===== src/rtl/led_pattern_gen.sv =====
// led_pattern_gen: prescaled LED pattern generator with FILL/BOUNCE/SCAN/COUNT modes
module led_pattern_gen #(
    parameter int LED_WIDTH     = 24,
    parameter int PRESCALE_BITS = 23
) (
    input  logic                 clock,
    input  logic                 reset_n,
    input  logic                 enable,
    input  logic [1:0]           mode,
    output logic [LED_WIDTH-1:0] io_led,
    output logic                 step,
    output logic                 wrap
);
    typedef enum logic [1:0] {FILL, BOUNCE, SCAN, COUNT} mode_t;
    typedef enum logic {UP, DOWN} dir_t;

    localparam logic [LED_WIDTH-1:0]     ONE     = LED_WIDTH'(1);
    localparam logic [LED_WIDTH-1:0]     ALL     = '1;
    localparam logic [PRESCALE_BITS-1:0] PRE_ONE = PRESCALE_BITS'(1);

    logic [PRESCALE_BITS-1:0] pre_q, pre_d;
    logic [LED_WIDTH-1:0]     led_q, led_d, nxt_led;
    dir_t                     dir_q, dir_d, nxt_dir;
    mode_t                    mode_q, mode_d;
    logic                     step_q, step_d, wrap_q, wrap_d, nxt_wrap;

    logic                     tick, mode_chg, all1, zero, onehot;
    logic [LED_WIDTH-1:0]     fill, sl, sr;

    assign tick     = enable && (&pre_q);
    assign mode_chg = mode != mode_q;
    assign all1     = led_q == ALL;
    assign zero     = led_q == '0;
    assign onehot   = !zero && ((led_q & (led_q - ONE)) == '0);
    assign fill     = (led_q << 1) | ONE;
    assign sl       = led_q << 1;
    assign sr       = led_q >> 1;

    // Pattern value, direction and wrap flag that a step would produce in the current mode
    always_comb begin
        nxt_led  = led_q;
        nxt_dir  = dir_q;
        nxt_wrap = 1'b0;
        case (mode_q)
            FILL: begin
                nxt_led  = all1 ? '0 : fill;
                nxt_wrap = all1;
            end
            BOUNCE: begin
                if (dir_q == UP) begin
                    nxt_led = all1 ? sr : fill;
                    nxt_dir = all1 ? DOWN : UP;
                end else begin
                    nxt_led  = zero ? ONE : sr;
                    nxt_dir  = zero ? UP : DOWN;
                    nxt_wrap = zero;
                end
            end
            SCAN: begin
                if (!onehot) begin
                    nxt_led = ONE;
                    nxt_dir = UP;
                end else if (LED_WIDTH == 1) begin
                    nxt_wrap = 1'b1;
                end else if (dir_q == UP) begin
                    nxt_led = led_q[LED_WIDTH-1] ? sr : sl;
                    nxt_dir = led_q[LED_WIDTH-1] ? DOWN : UP;
                end else begin
                    nxt_led  = led_q[0] ? sl : sr;
                    nxt_dir  = led_q[0] ? UP : DOWN;
                    nxt_wrap = led_q[0];
                end
            end
            default: begin
                nxt_led  = led_q + ONE;
                nxt_wrap = all1;
            end
        endcase
    end

    // Next register state: a mode change clears everything and beats a coincident step
    always_comb begin
        mode_d = mode_t'(mode);
        pre_d  = mode_chg ? '0 : (enable ? pre_q + PRE_ONE : pre_q);
        led_d  = mode_chg ? '0 : (tick ? nxt_led : led_q);
        dir_d  = mode_chg ? UP : (tick ? nxt_dir : dir_q);
        step_d = !mode_chg && tick;
        wrap_d = !mode_chg && tick && nxt_wrap;
    end

    // State registers with asynchronous active-low reset
    always_ff @(posedge clock or negedge reset_n) begin
        if (!reset_n) begin
            pre_q  <= '0;
            led_q  <= '0;
            dir_q  <= UP;
            mode_q <= FILL;
            step_q <= 1'b0;
            wrap_q <= 1'b0;
        end else begin
            pre_q  <= pre_d;
            led_q  <= led_d;
            dir_q  <= dir_d;
            mode_q <= mode_d;
            step_q <= step_d;
            wrap_q <= wrap_d;
        end
    end

    assign io_led = led_q;
    assign step   = step_q;
    assign wrap   = wrap_q;
endmodule


===== config.mk =====
export PLATFORM = asap7
export DESIGN_NAME = led_pattern_gen
export DESIGN_NICKNAME = d
export VERILOG_FILES = /design/src/rtl/led_pattern_gen.sv
export SDC_FILE = /design/constraint.sdc
export NUM_CORES = 1
export LEC_CHECK = 0
export ABC_AREA = 1
export BUFFER_PORTS_ARGS = -buffer_cell BUFx2_ASAP7_75t_R
export CELL_PAD_IN_SITES_DETAIL_PLACEMENT = 1
export CELL_PAD_IN_SITES_GLOBAL_PLACEMENT = 1
export CORE_MARGIN = 1.5
export CORE_UTILIZATION = 38
export CORNER = WC
export DETAILED_ROUTE_END_ITERATION = 8
export GPL_TIMING_DRIVEN = 1
export PLACE_DENSITY = 0.65
export SLEW_MARGIN = 20
export SYNTH_ARGS = -nofsm -noshare
export SYNTH_HDL_FRONTEND = slang
export SYNTH_SLANG_ARGS = --single-unit
export TNS_END_PERCENT = 1

===== constraint.sdc =====
# times in ps, capacitances in fF
create_clock -name clock -period 1132 [get_ports clock]
set_clock_uncertainty 20 [all_clocks]
set_input_delay 283 -clock clock [delete_from_list [all_inputs] [get_ports clock]]
set_output_delay 283 -clock clock [all_outputs]
set_load 5 [all_outputs]

# == Word-level counts from Yosys, hierarchy flattened ==
# Index checks and enable logic that the tools add are counted.
# totals
inputBits,5
regBits,52
output_inout_bits,26
wordCells,55
# classes
addsub,3
n_mux,27
eq_ne,4
n_bitwise,1
reduce_logical,14
# ops
op,count
24-bit two-way mux,9
24-bit one-hot mux with 3 select lines,1
23-bit two-way mux,3
24-bit zero test,2
"24-bit by 1-bit adder with 24-bit output, second input constant",1
24-bit AND,1
"24-bit == test, second input constant",1
"24-bit by 1-bit subtractor with 24-bit output, second input constant",1
"23-bit by 1-bit adder with 23-bit output, second input constant",1
23-bit AND reduction,1
1-bit two-way mux,12
1-bit logical AND,4
1-bit one-hot mux with 2 select lines,2
2-bit nonzero test,2
3-bit nonzero test,1
"2-bit by 1-bit == test with 1-bit output, second input constant",1
"2-bit == test, second input constant",1
1-bit zero test,2
2-bit zero test,1
2-bit != test,1
2-bit AND reduction,1

# == Depth between registers and ports, before layout ==
# Gate-level depths: netlist (run 1).
# logic_depth
depth_word,8
ltp_mapped,14
depth_no_buf,12

# == Worst setup path before layout (run 1) ==
# Ideal clock, no wire load.
# synth_path
path_kind,in2reg
startpoint,input port enable
endpoint,"register wrap_q, in the netlist wrap"
path_slack_ps,433.2
setup_ps,13.3
n_path_buf,1
required_time_ps,1098.7
cell_stages,11
arrival_ps,665.5
cell_sequence,INVx3 -> NOR2x2 -> NAND3x1 -> NOR3x2 -> NAND3x2 -> NOR3x2 -> NAND3x1 -> NOR3x2 -> INVx5 -> BUFx5 -> AOI21x1
# synth_between
elab_chain_len,3
# synth_rtl
element,line,text
"start, declared",8,"input logic enable,"
1-bit logical AND,30,assign tick = enable && (&pre_q);
1-bit logical AND (2 in a row),88,wrap_d = !mode_chg && tick && nxt_wrap;
net wrap_d,25,"logic step_q, step_d, wrap_q, wrap_d, nxt_wrap;"
"end signal, assigned",106,wrap_q <= wrap_d;
"end, declared",25,
# The timed path passes the listed nets, and every way through them passes these cells.
# A chain may end at the register's enable or synchronous reset.

# == Final worst setup path (run 1) ==
# layout_path
startpoint,input port mode[1]
endpoint,"register led_q[12], in the netlist io_led[12]"
# layout_between
elab_chain_len,2
elab_cells_between_ends,3
classes_between,eq/ne (1); mux (1); reduce/logical (1)
# layout_rtl
element,line,text
"start, declared",9,"input logic [1:0] mode,"
2-bit != test *,31,assign mode_chg = mode != mode_q;
24-bit two-way mux or 2-bit nonzero test (tied branches),--,
"end signal, assigned",102,led_q <= led_d;
"end, declared",22,"logic [LED_WIDTH-1:0] led_q, led_d, nxt_led;"
# Every way passes the cells marked *; elsewhere a longest branch is shown, timed or not.

==> out/results.txt, run 1 <==
Die W = 17.7 um
max_slew headroom = 27.8%
CP max-delay cell = AOI21x1
Comb pwr share = 19.3%
worst-margin pin slew = 231 ps
sw frac = 41.7%
grt M4 use = 1.15%
CTS Buf Count = 5
Yosys top cell area share = 24.0%
power density over the cells = 719 nW/um2
Max Fclk = 1.31 GHz
critical path type = in2reg
die height = 17.7 um
Max Slew Vio Count = 0
vias = 5,659
Seq/Total Area, Yosys = 24.0%
Residual DRC = 0
maxcap violations = 0
Min-Delay Path Class = reg2reg
clk sinks = 52
vias per inst = 6.91
Clock Power Share = 41.7%
vias in the first global route = 5,469
crit path max fanout = 16
TNS Setup = 0 ps
share of layout cells above drive strength 1 = 20.0%
port bufs = 30
hold_buf cts = 0
grt total ovfl = 0
Async SR Flop Fraction = 100%
ranking of synthesized cells by area = DFFASRHQNx1, NAND2x1, OAI21x1
Pleak = 955 nW
Int Pwr = 0.0000346 W
Synth Flop Type = DFFASRHQNx1
GP Congestion = 0.554
CTS tree = built
CP Launch Type = input pin
Core Region = 214 um2
outcome = finished clean
Reg clk slew, reported paths = 52 ps
Iter 0 DRT Violations = 93
worst hold start = pre_q[11]
Commonest cells post-synth = NAND2x1, NOR2x1, OAI21x1, INVx1, DFFASRHQNx1
GR Util M3 = 15.4%
CP max stage delay = 118 ps
Filler cells = 1,354
detailed-router iteration count before antenna repair = 3
unrepaired setup endpoints after global routing = no
die area = 314 um2
mapped cell area = 82.3 um2
cell accounting for the most synthesized area = DFFASRHQNx1
switching pwr = 0.0000254 W
final setup margin = 369 ps
# resized after CTS = 0
WL final = 1800 um
CP startpoint = mode[1]
most used cell, CP = BUFx2
Global Route M2 Usage = 15.7%
synthesis-to-layout area growth = 3.10%
synthesized area per cell = 0.124 um2
pre-CTS setup slack = 264 ps
nets = 715
global-route wire length before repair = 2890 um
starting density of the core = 38.4%
WP buf/inv = 3
CTS max path bufs = 2
#FFs+latches synth = 52
Setup Viol. Count Final = 0
global route hottest layer = M2
detailed-route wire length per cell = 2.20 um
Ant. Diodes = 0
Post-DP HPWL = 1370 um
Netlist cell types = 40
All-Layer GR Usage = 6.98%
Yosys warnings = 1
delay-heaviest family, CP = buffers and inverters
I/O pin count = 31
largest net degree at the start of global routing = 28
post-CTS setup buffers = 0
post-layout minimum cycle time = 763 ps
Fin. Hold Viols = 0
Mapped Cells = 661
part of the cycle the worst path needs = 67.4%
Flop pwr share = 38.9%
VDD IR max = 407 uV
Antenna Violating Nets Remaining = 0
CP Capture Type = flip-flop
Skew-Pair Late Insertion Delay = 93 ps
H-Tree Depth = 2
Site Rows = 54
CP required = 1172 ps
CP Cell Sequence = BUFx2 > XNOR2x2 > NOR2x1 > INVx1 > AOI21x1 > BUFx2 > NAND2x1 > OAI21x1
most common cell in the netlist = NAND2x1
Clock Root Buffer = BUFx4
r2r startpoint = io_led[3]
critical path arrival = 804 ps
flop2flop setup slack = 418 ps
==> layer usage <==
metal  wire, um  vias to the layer above  share of wire [%]
M1            -                     2182                  -
M2          723                     3291                 40
M4           77                       23                4.3
M3          974                      163                 54
M5           23                        0                1.3
M7            0                        -                  0
M6            0                        0                  0
==> logic make-up (layout without fill, tap and decap cells) <==
| kind of cell | after synthesis | after routing | share of synthesized area, % |
|---|---|---|---|
| AO/OA/AOI/OAI | 190 | 190 | 25.5 |
| AND/OR/NAND/NOR | 288 | 288 | 36.4 |
| flip-flops | 52 | 52 | 24.0 |
| buffers and inverters | 125 | 124 | 13.1 |
| other | 1 | 52 | 0.0532 |
| XOR/XNOR | 5 | 5 | 0.974 |
==> through the flow <==
stage          total power, W  area, um2  cells  hold slack, ps  util, %
2_1_floorplan       0.0000348       84.5    712            72.1        -
3_3_place_gp        0.0000362       83.5    811            76.6     39.0
3_5_place_dp        0.0000364       83.5    811            79.0     39.0
4_1_cts             0.0000617       84.8    819            78.2     39.6
5_1_grt             0.0000636       84.8    819            85.2     39.6
6_report            0.0000610       84.8    819            78.7     39.6
==> state kept, by name, indices dropped and copies added, names as in the netlist <==
register / count
dir_q: 1
mode_q: 2
wrap: 1
step: 1
pre_q: 23
io_led: 24
==> worst paths after layout <==
kind / end / cells after the start
max in group asynchronous: pre_q[20] / 2
worst max register to register: io_led[6] / 9
worst min register to register: pre_q[11] / 1
min in group asynchronous: io_led[20] / 1
worst max-delay path: io_led[12] / 8
worst min-delay path: pre_q[11] / 1
==> power by group through the flow <==
stage / combinational, W / sequential [W] / clock, W
after floorplan: 0.0000103 / 0.0000245 / 0
after global placement: 0.0000116 / 0.0000246 / 0
after detailed placement: 0.0000118 / 0.0000246 / 0
after CTS: 0.0000119 / 0.0000237 / 0.0000261
after global routing: 0.0000125 / 0.0000238 / 0.0000273
final: 0.0000118 / 0.0000237 / 0.0000254
==> layout by cell type, fill, tap and decap left out, types with 2 or more instances in the layout <==
cell type    synthesis  routed
TIEHIx1              1      52
AND2x2               6       6
XOR2x2               3       3
DFFASRHQNx1         52      52
AND4x1               3       3
OR2x2                3       3
BUFx2               15      35
NAND3x2              2       2
NOR2x1              68      68
NOR3x1               6       6
NAND2x2             18      18
AND3x1              28      28
INVx3                5       5
INVx1               56      56
OA211x2              2       2
AOI211x1             2       2
OAI21x1             67      67
OR4x1                3       3
NOR3x2               5       5
NAND3x1             15      15
OA21x2              19      19
XNOR2x2              2       2
AOI22x1              7       7
BUFx4                0       5
OR3x1               12      12
INVx2               18      18
NAND2x1            107     107
AOI21x1             45      45
AO21x1              44      43
OAI22x1              2       2
NOR2x2              11      11
==> cell type report <==
type	instances	area [um2]	share of cell area [%]
Clock buffer	5	0.510	0.601
Clock inverter	3	0.787	0.928
Inverter	80	3.97	4.67
Multi-Input combinational cell	483	51.8	61.1
Sequential cell	52	19.7	23.2
Tap cell	108	3.15	3.71
Tie cell	52	2.27	2.68
Timing Repair Buffer	36	2.64	3.11
Note: power is estimated with default switching activity, not from simulation.
==> run 2, diff against run 1 <==
--- a/config.mk
+++ b/config.mk
@@ -5,7 +5,7 @@
 export SDC_FILE = /design/constraint.sdc
 export NUM_CORES = 1
 export LEC_CHECK = 0
-export ABC_AREA = 1
+export ABC_AREA = 0
 export BUFFER_PORTS_ARGS = -buffer_cell BUFx2_ASAP7_75t_R
 export CELL_PAD_IN_SITES_DETAIL_PLACEMENT = 1
 export CELL_PAD_IN_SITES_GLOBAL_PLACEMENT = 1
@@ -14,7 +14,7 @@
 export CORNER = WC
 export DETAILED_ROUTE_END_ITERATION = 8
 export GPL_TIMING_DRIVEN = 1
-export PLACE_DENSITY = 0.65
+export PLACE_DENSITY = 0.67
 export SLEW_MARGIN = 20
 export SYNTH_ARGS = -nofsm -noshare
 export SYNTH_HDL_FRONTEND = slang
==> constraint.sdc (replaced) <==
# times in ps, capacitances in fF
create_clock -name clock -period 660 [get_ports clock]
set_clock_uncertainty 20 [all_clocks]
set_input_delay 165 -clock clock [delete_from_list [all_inputs] [get_ports clock]]
set_output_delay 165 -clock clock [all_outputs]
set_load 5 [all_outputs]
==> out/results.txt, run 2 <==
outcome = finished clean
synthesized area per cell = 0.133 um2 (+6.6%)
largest net degree at the start of global routing = 32 (+14%)
max_slew headroom = 30.1% (+2.3 points)
Antenna Violating Nets Remaining = 0 (unchanged)
hold_buf cts = 0 (unchanged)
die height = 15.3 um (-13%)
vias per inst = 7.65 (+11%)
GP Congestion = 0.581 (+4.9%)
Setup Viol. Count Final = 0 (unchanged)
CP max-delay cell = DFFASRHQNx1
Filler cells = 1,025 (-24%)
Int Pwr = 0.0000581 W (+68%)
Fin. Hold Viols = 0 (unchanged)
CP Cell Sequence = BUFx2 > AO31x2 > AND5x1 > AND5x1 > AND4x1 > AND5x2 > BUFx3 > NAND2x1 > AO33x2 > AOI211x1
commonest non-fill, non-tap cell in the layout = BUFx2
Residual DRC = 0 (unchanged)
Clock Power Share = 41.4% (-0.3 points)
vias in the first global route = 4,476 (-18%)
Mapped Cells = 436 (-34%)
I/O pin count = 31 (unchanged)
CP Launch Type = flip-flop
Clock Root Buffer = BUFx4
CTS Buf Count = 5 (unchanged)
final setup margin = 17.0 ps (-352 ps)
Seq/Total Area, Yosys = 34.1% (+10 points)
share of layout cells above drive strength 1 = 33.9% (+14 points)
CP max stage delay = 103 ps (-15 ps)
maxcap violations = 0 (unchanged)
critical path arrival = 681 ps (-123 ps)
# resized after CTS = 0 (unchanged)
All-Layer GR Usage = 8.00% (+1.0 points)
post-layout minimum cycle time = 643 ps
crit path max fanout = 5 (-11)
Yosys warnings = 1 (unchanged)
#FFs+latches synth = 52 (unchanged)
critical path type = reg2reg
synthesis-to-layout area growth = 16.7%
M4 Wirelength = 122 um (+58%)
Pleak = 812 nW (-15%)
die area = 235 um2 (-25%)
Comb pwr share = 15.8% (-3.5 points)
Largest register FFs = 24 (unchanged)
sw frac = 38.2% (-3.5 points)
Reg clk slew, reported paths = 47 ps (-5 ps)
Site Rows = 45 (-17%)
VDD IR max = 709 uV (+74%)
unrepaired setup endpoints after global routing = no
Iter 0 DRT Violations = 148 (+59%)
pre-CTS setup slack = -24.8 ps (-289 ps)
Flop pwr share = 42.8% (+3.9 points)
ranking of synthesized cells by area = DFFASRHQNx1, AO21x1, AO32x1
delay-heaviest family, CP = simple AND/OR/NAND/NOR gates
most frequent cells in the layout = BUFx2, DFFASRHQNx1, TIEHIx1
Min-Delay Path Class = in2reg
Max Slew Vio Count = 0 (unchanged)
nets = 552 (-23%)
vias = 4,879 (-14%)
total power = 0.0000953 W (+56%)
Netlist cell types = 37 (-7.5%)
mapped cell area = 57.9 um2 (-30%)
global-route wire length before repair = 2360 um (-18%)
WP buf/inv = 2 (-1)
cell accounting for the most synthesized area = DFFASRHQNx1
part of the cycle the worst path needs = 97.4%
worst-margin pin slew = 224 ps (-7.35 ps)
Cell Area, Placed = 66.7 um2 (-20%)
detailed-router iteration count before antenna repair = 4 (+1)
Core Region = 150 um2 (-30%)
starting density of the core = 38.7% (+0.25 points)
grt total ovfl = 0 (unchanged)
M2 Wirelength = 627 um (-13%)
power density over the cells = 1410 nW/um2 (+96%)
CP required = 698 ps (-475 ps)
Commonest cells post-synth = DFFASRHQNx1, AO21x1, INVx1, NAND2x1, AND3x1
Max Fclk = 1.56 GHz
most used cell, CP = AND5x1
Post-DP HPWL = 1150 um (-16%)
CTS tree = built
switching pwr = 0.0000364 W (+43%)
CTS max path bufs = 2 (unchanged)
H-Tree Depth = 2 (unchanged)
port bufs = 30 (unchanged)
post-CTS setup buffers = 0 (unchanged)
CP Capture Type = flip-flop
Finished Cell Area = 67.5 um2 (-20%)
WL final = 1530 um (-15%)
most common cell in the netlist = DFFASRHQNx1
Ant. Diodes = 0 (unchanged)
Synth Flop Type = DFFASRHQNx1
Yosys top cell area share = 34.1% (+10 points)
Async SR Flop Fraction = 100% (unchanged)
Skew-Pair Late Insertion Delay = 90 ps (-3 ps)
Die W = 15.3 um (-13%)
WL M3 = 751 um (-23%)
detailed-route wire length per cell = 2.39 um (+9.0%)
TNS Setup = 0 ps (unchanged)
clk sinks = 52 (unchanged)
## run 2: cell count changes after synthesis, sizes merged, moves of 9 or more
cell	before	now
AOI21	45	5
OR3	12	24
OR2	3	16
OAI21	67	12
AO32	0	21
AND2	6	19
INV	80	33
NAND2	125	27
NOR3	11	2
NOR2	79	11
NAND3	17	0
## run 2: worst reg2reg max path: stages, from the launching register on
cell and delay [ps]:
DFFASRHQNx1 103, BUFx2 43, AO31x2 40, AND5x1 62, AND5x1 63, AND4x1 66, AND5x2 71, BUFx3 40
NAND2x1 17, AO33x2 64, AOI211x1 23
## run 2: final timing paths
kind,from,end,slack [ps],cells after the start
worst min-delay path,mode[0],mode_q[0],54,1
worst max register to register,io_led[1],io_led[5],17,10
worst max-delay path,io_led[1],io_led[5],17,10
min in group asynchronous,reset_n,io_led[11],90,1
max in group asynchronous,reset_n,pre_q[4],374,2
worst min register to register,pre_q[4],pre_q[4],82,2
## run 2: cell type report
class                   count  area, um2  share of cell area [%]
multi-input cells         313       33.7                    49.9
tie cells                  52       2.27                    3.37
repair buffers             90       6.84                    10.1
inverters                  33       1.59                    2.35
clock buffers               6      0.583                   0.864
well taps                  90       2.62                    3.89
clock inverters             2      0.190                   0.281
flip-flops and latches     52       19.7                    29.2
## run 2: kinds of logic (layout without fill, tap and decap cells)
| group | Yosys count | after routing | synth area share [%] |
|---|---|---|---|
| buf+inv | 70 | 131 | 7.66 |
| other cells | 1 | 52 | 0.0756 |
| fa+ha+maj | 1 | 1 | 0.227 |
| flops | 52 | 52 | 34.1 |
| simple gates | 162 | 162 | 26.8 |
| compound gates | 134 | 134 | 26.8 |
| xor+xnor | 16 | 16 | 4.44 |
## run 2: power groups by stage
stage | registers (W) | logic [W] | clock network, W
after floorplan | 0.0000419 | 0.0000116 | 0
after global placement | 0.0000422 | 0.0000148 | 0
after detailed placement | 0.0000422 | 0.0000150 | 0
after CTS | 0.0000408 | 0.0000150 | 0.0000403
after global routing | 0.0000408 | 0.0000159 | 0.0000426
final | 0.0000408 | 0.0000151 | 0.0000394
## run 2: metrics by stage
| stage | hold WS [ps] | cells | utilization (%) |
|---|---|---|---|
| 2_1_floorplan | 77.7 | 487 | - |
| 3_3_place_gp | 82.0 | 630 | 44.6 |
| 3_5_place_dp | 83.4 | 630 | 44.6 |
| 4_1_cts | 52.8 | 638 | 45.1 |
| 5_1_grt | 47.5 | 638 | 45.1 |
| 6_report | 54.1 | 638 | 45.1 |
## run 2: per-layer routing
| layer | GRT usage (%) | vias to the layer above | share of wire, % |
|---|---|---|---|
| M6 | 0 | 0 | 0 |
| M5 | 1.55 | 0 | 1.7 |
| M1 | - | 1781 | - |
| M3 | 15.8 | 288 | 49 |
| M2 | 19.6 | 2783 | 41 |
| M7 | 0 | - | 0 |
| M4 | 1.87 | 27 | 8.0 |
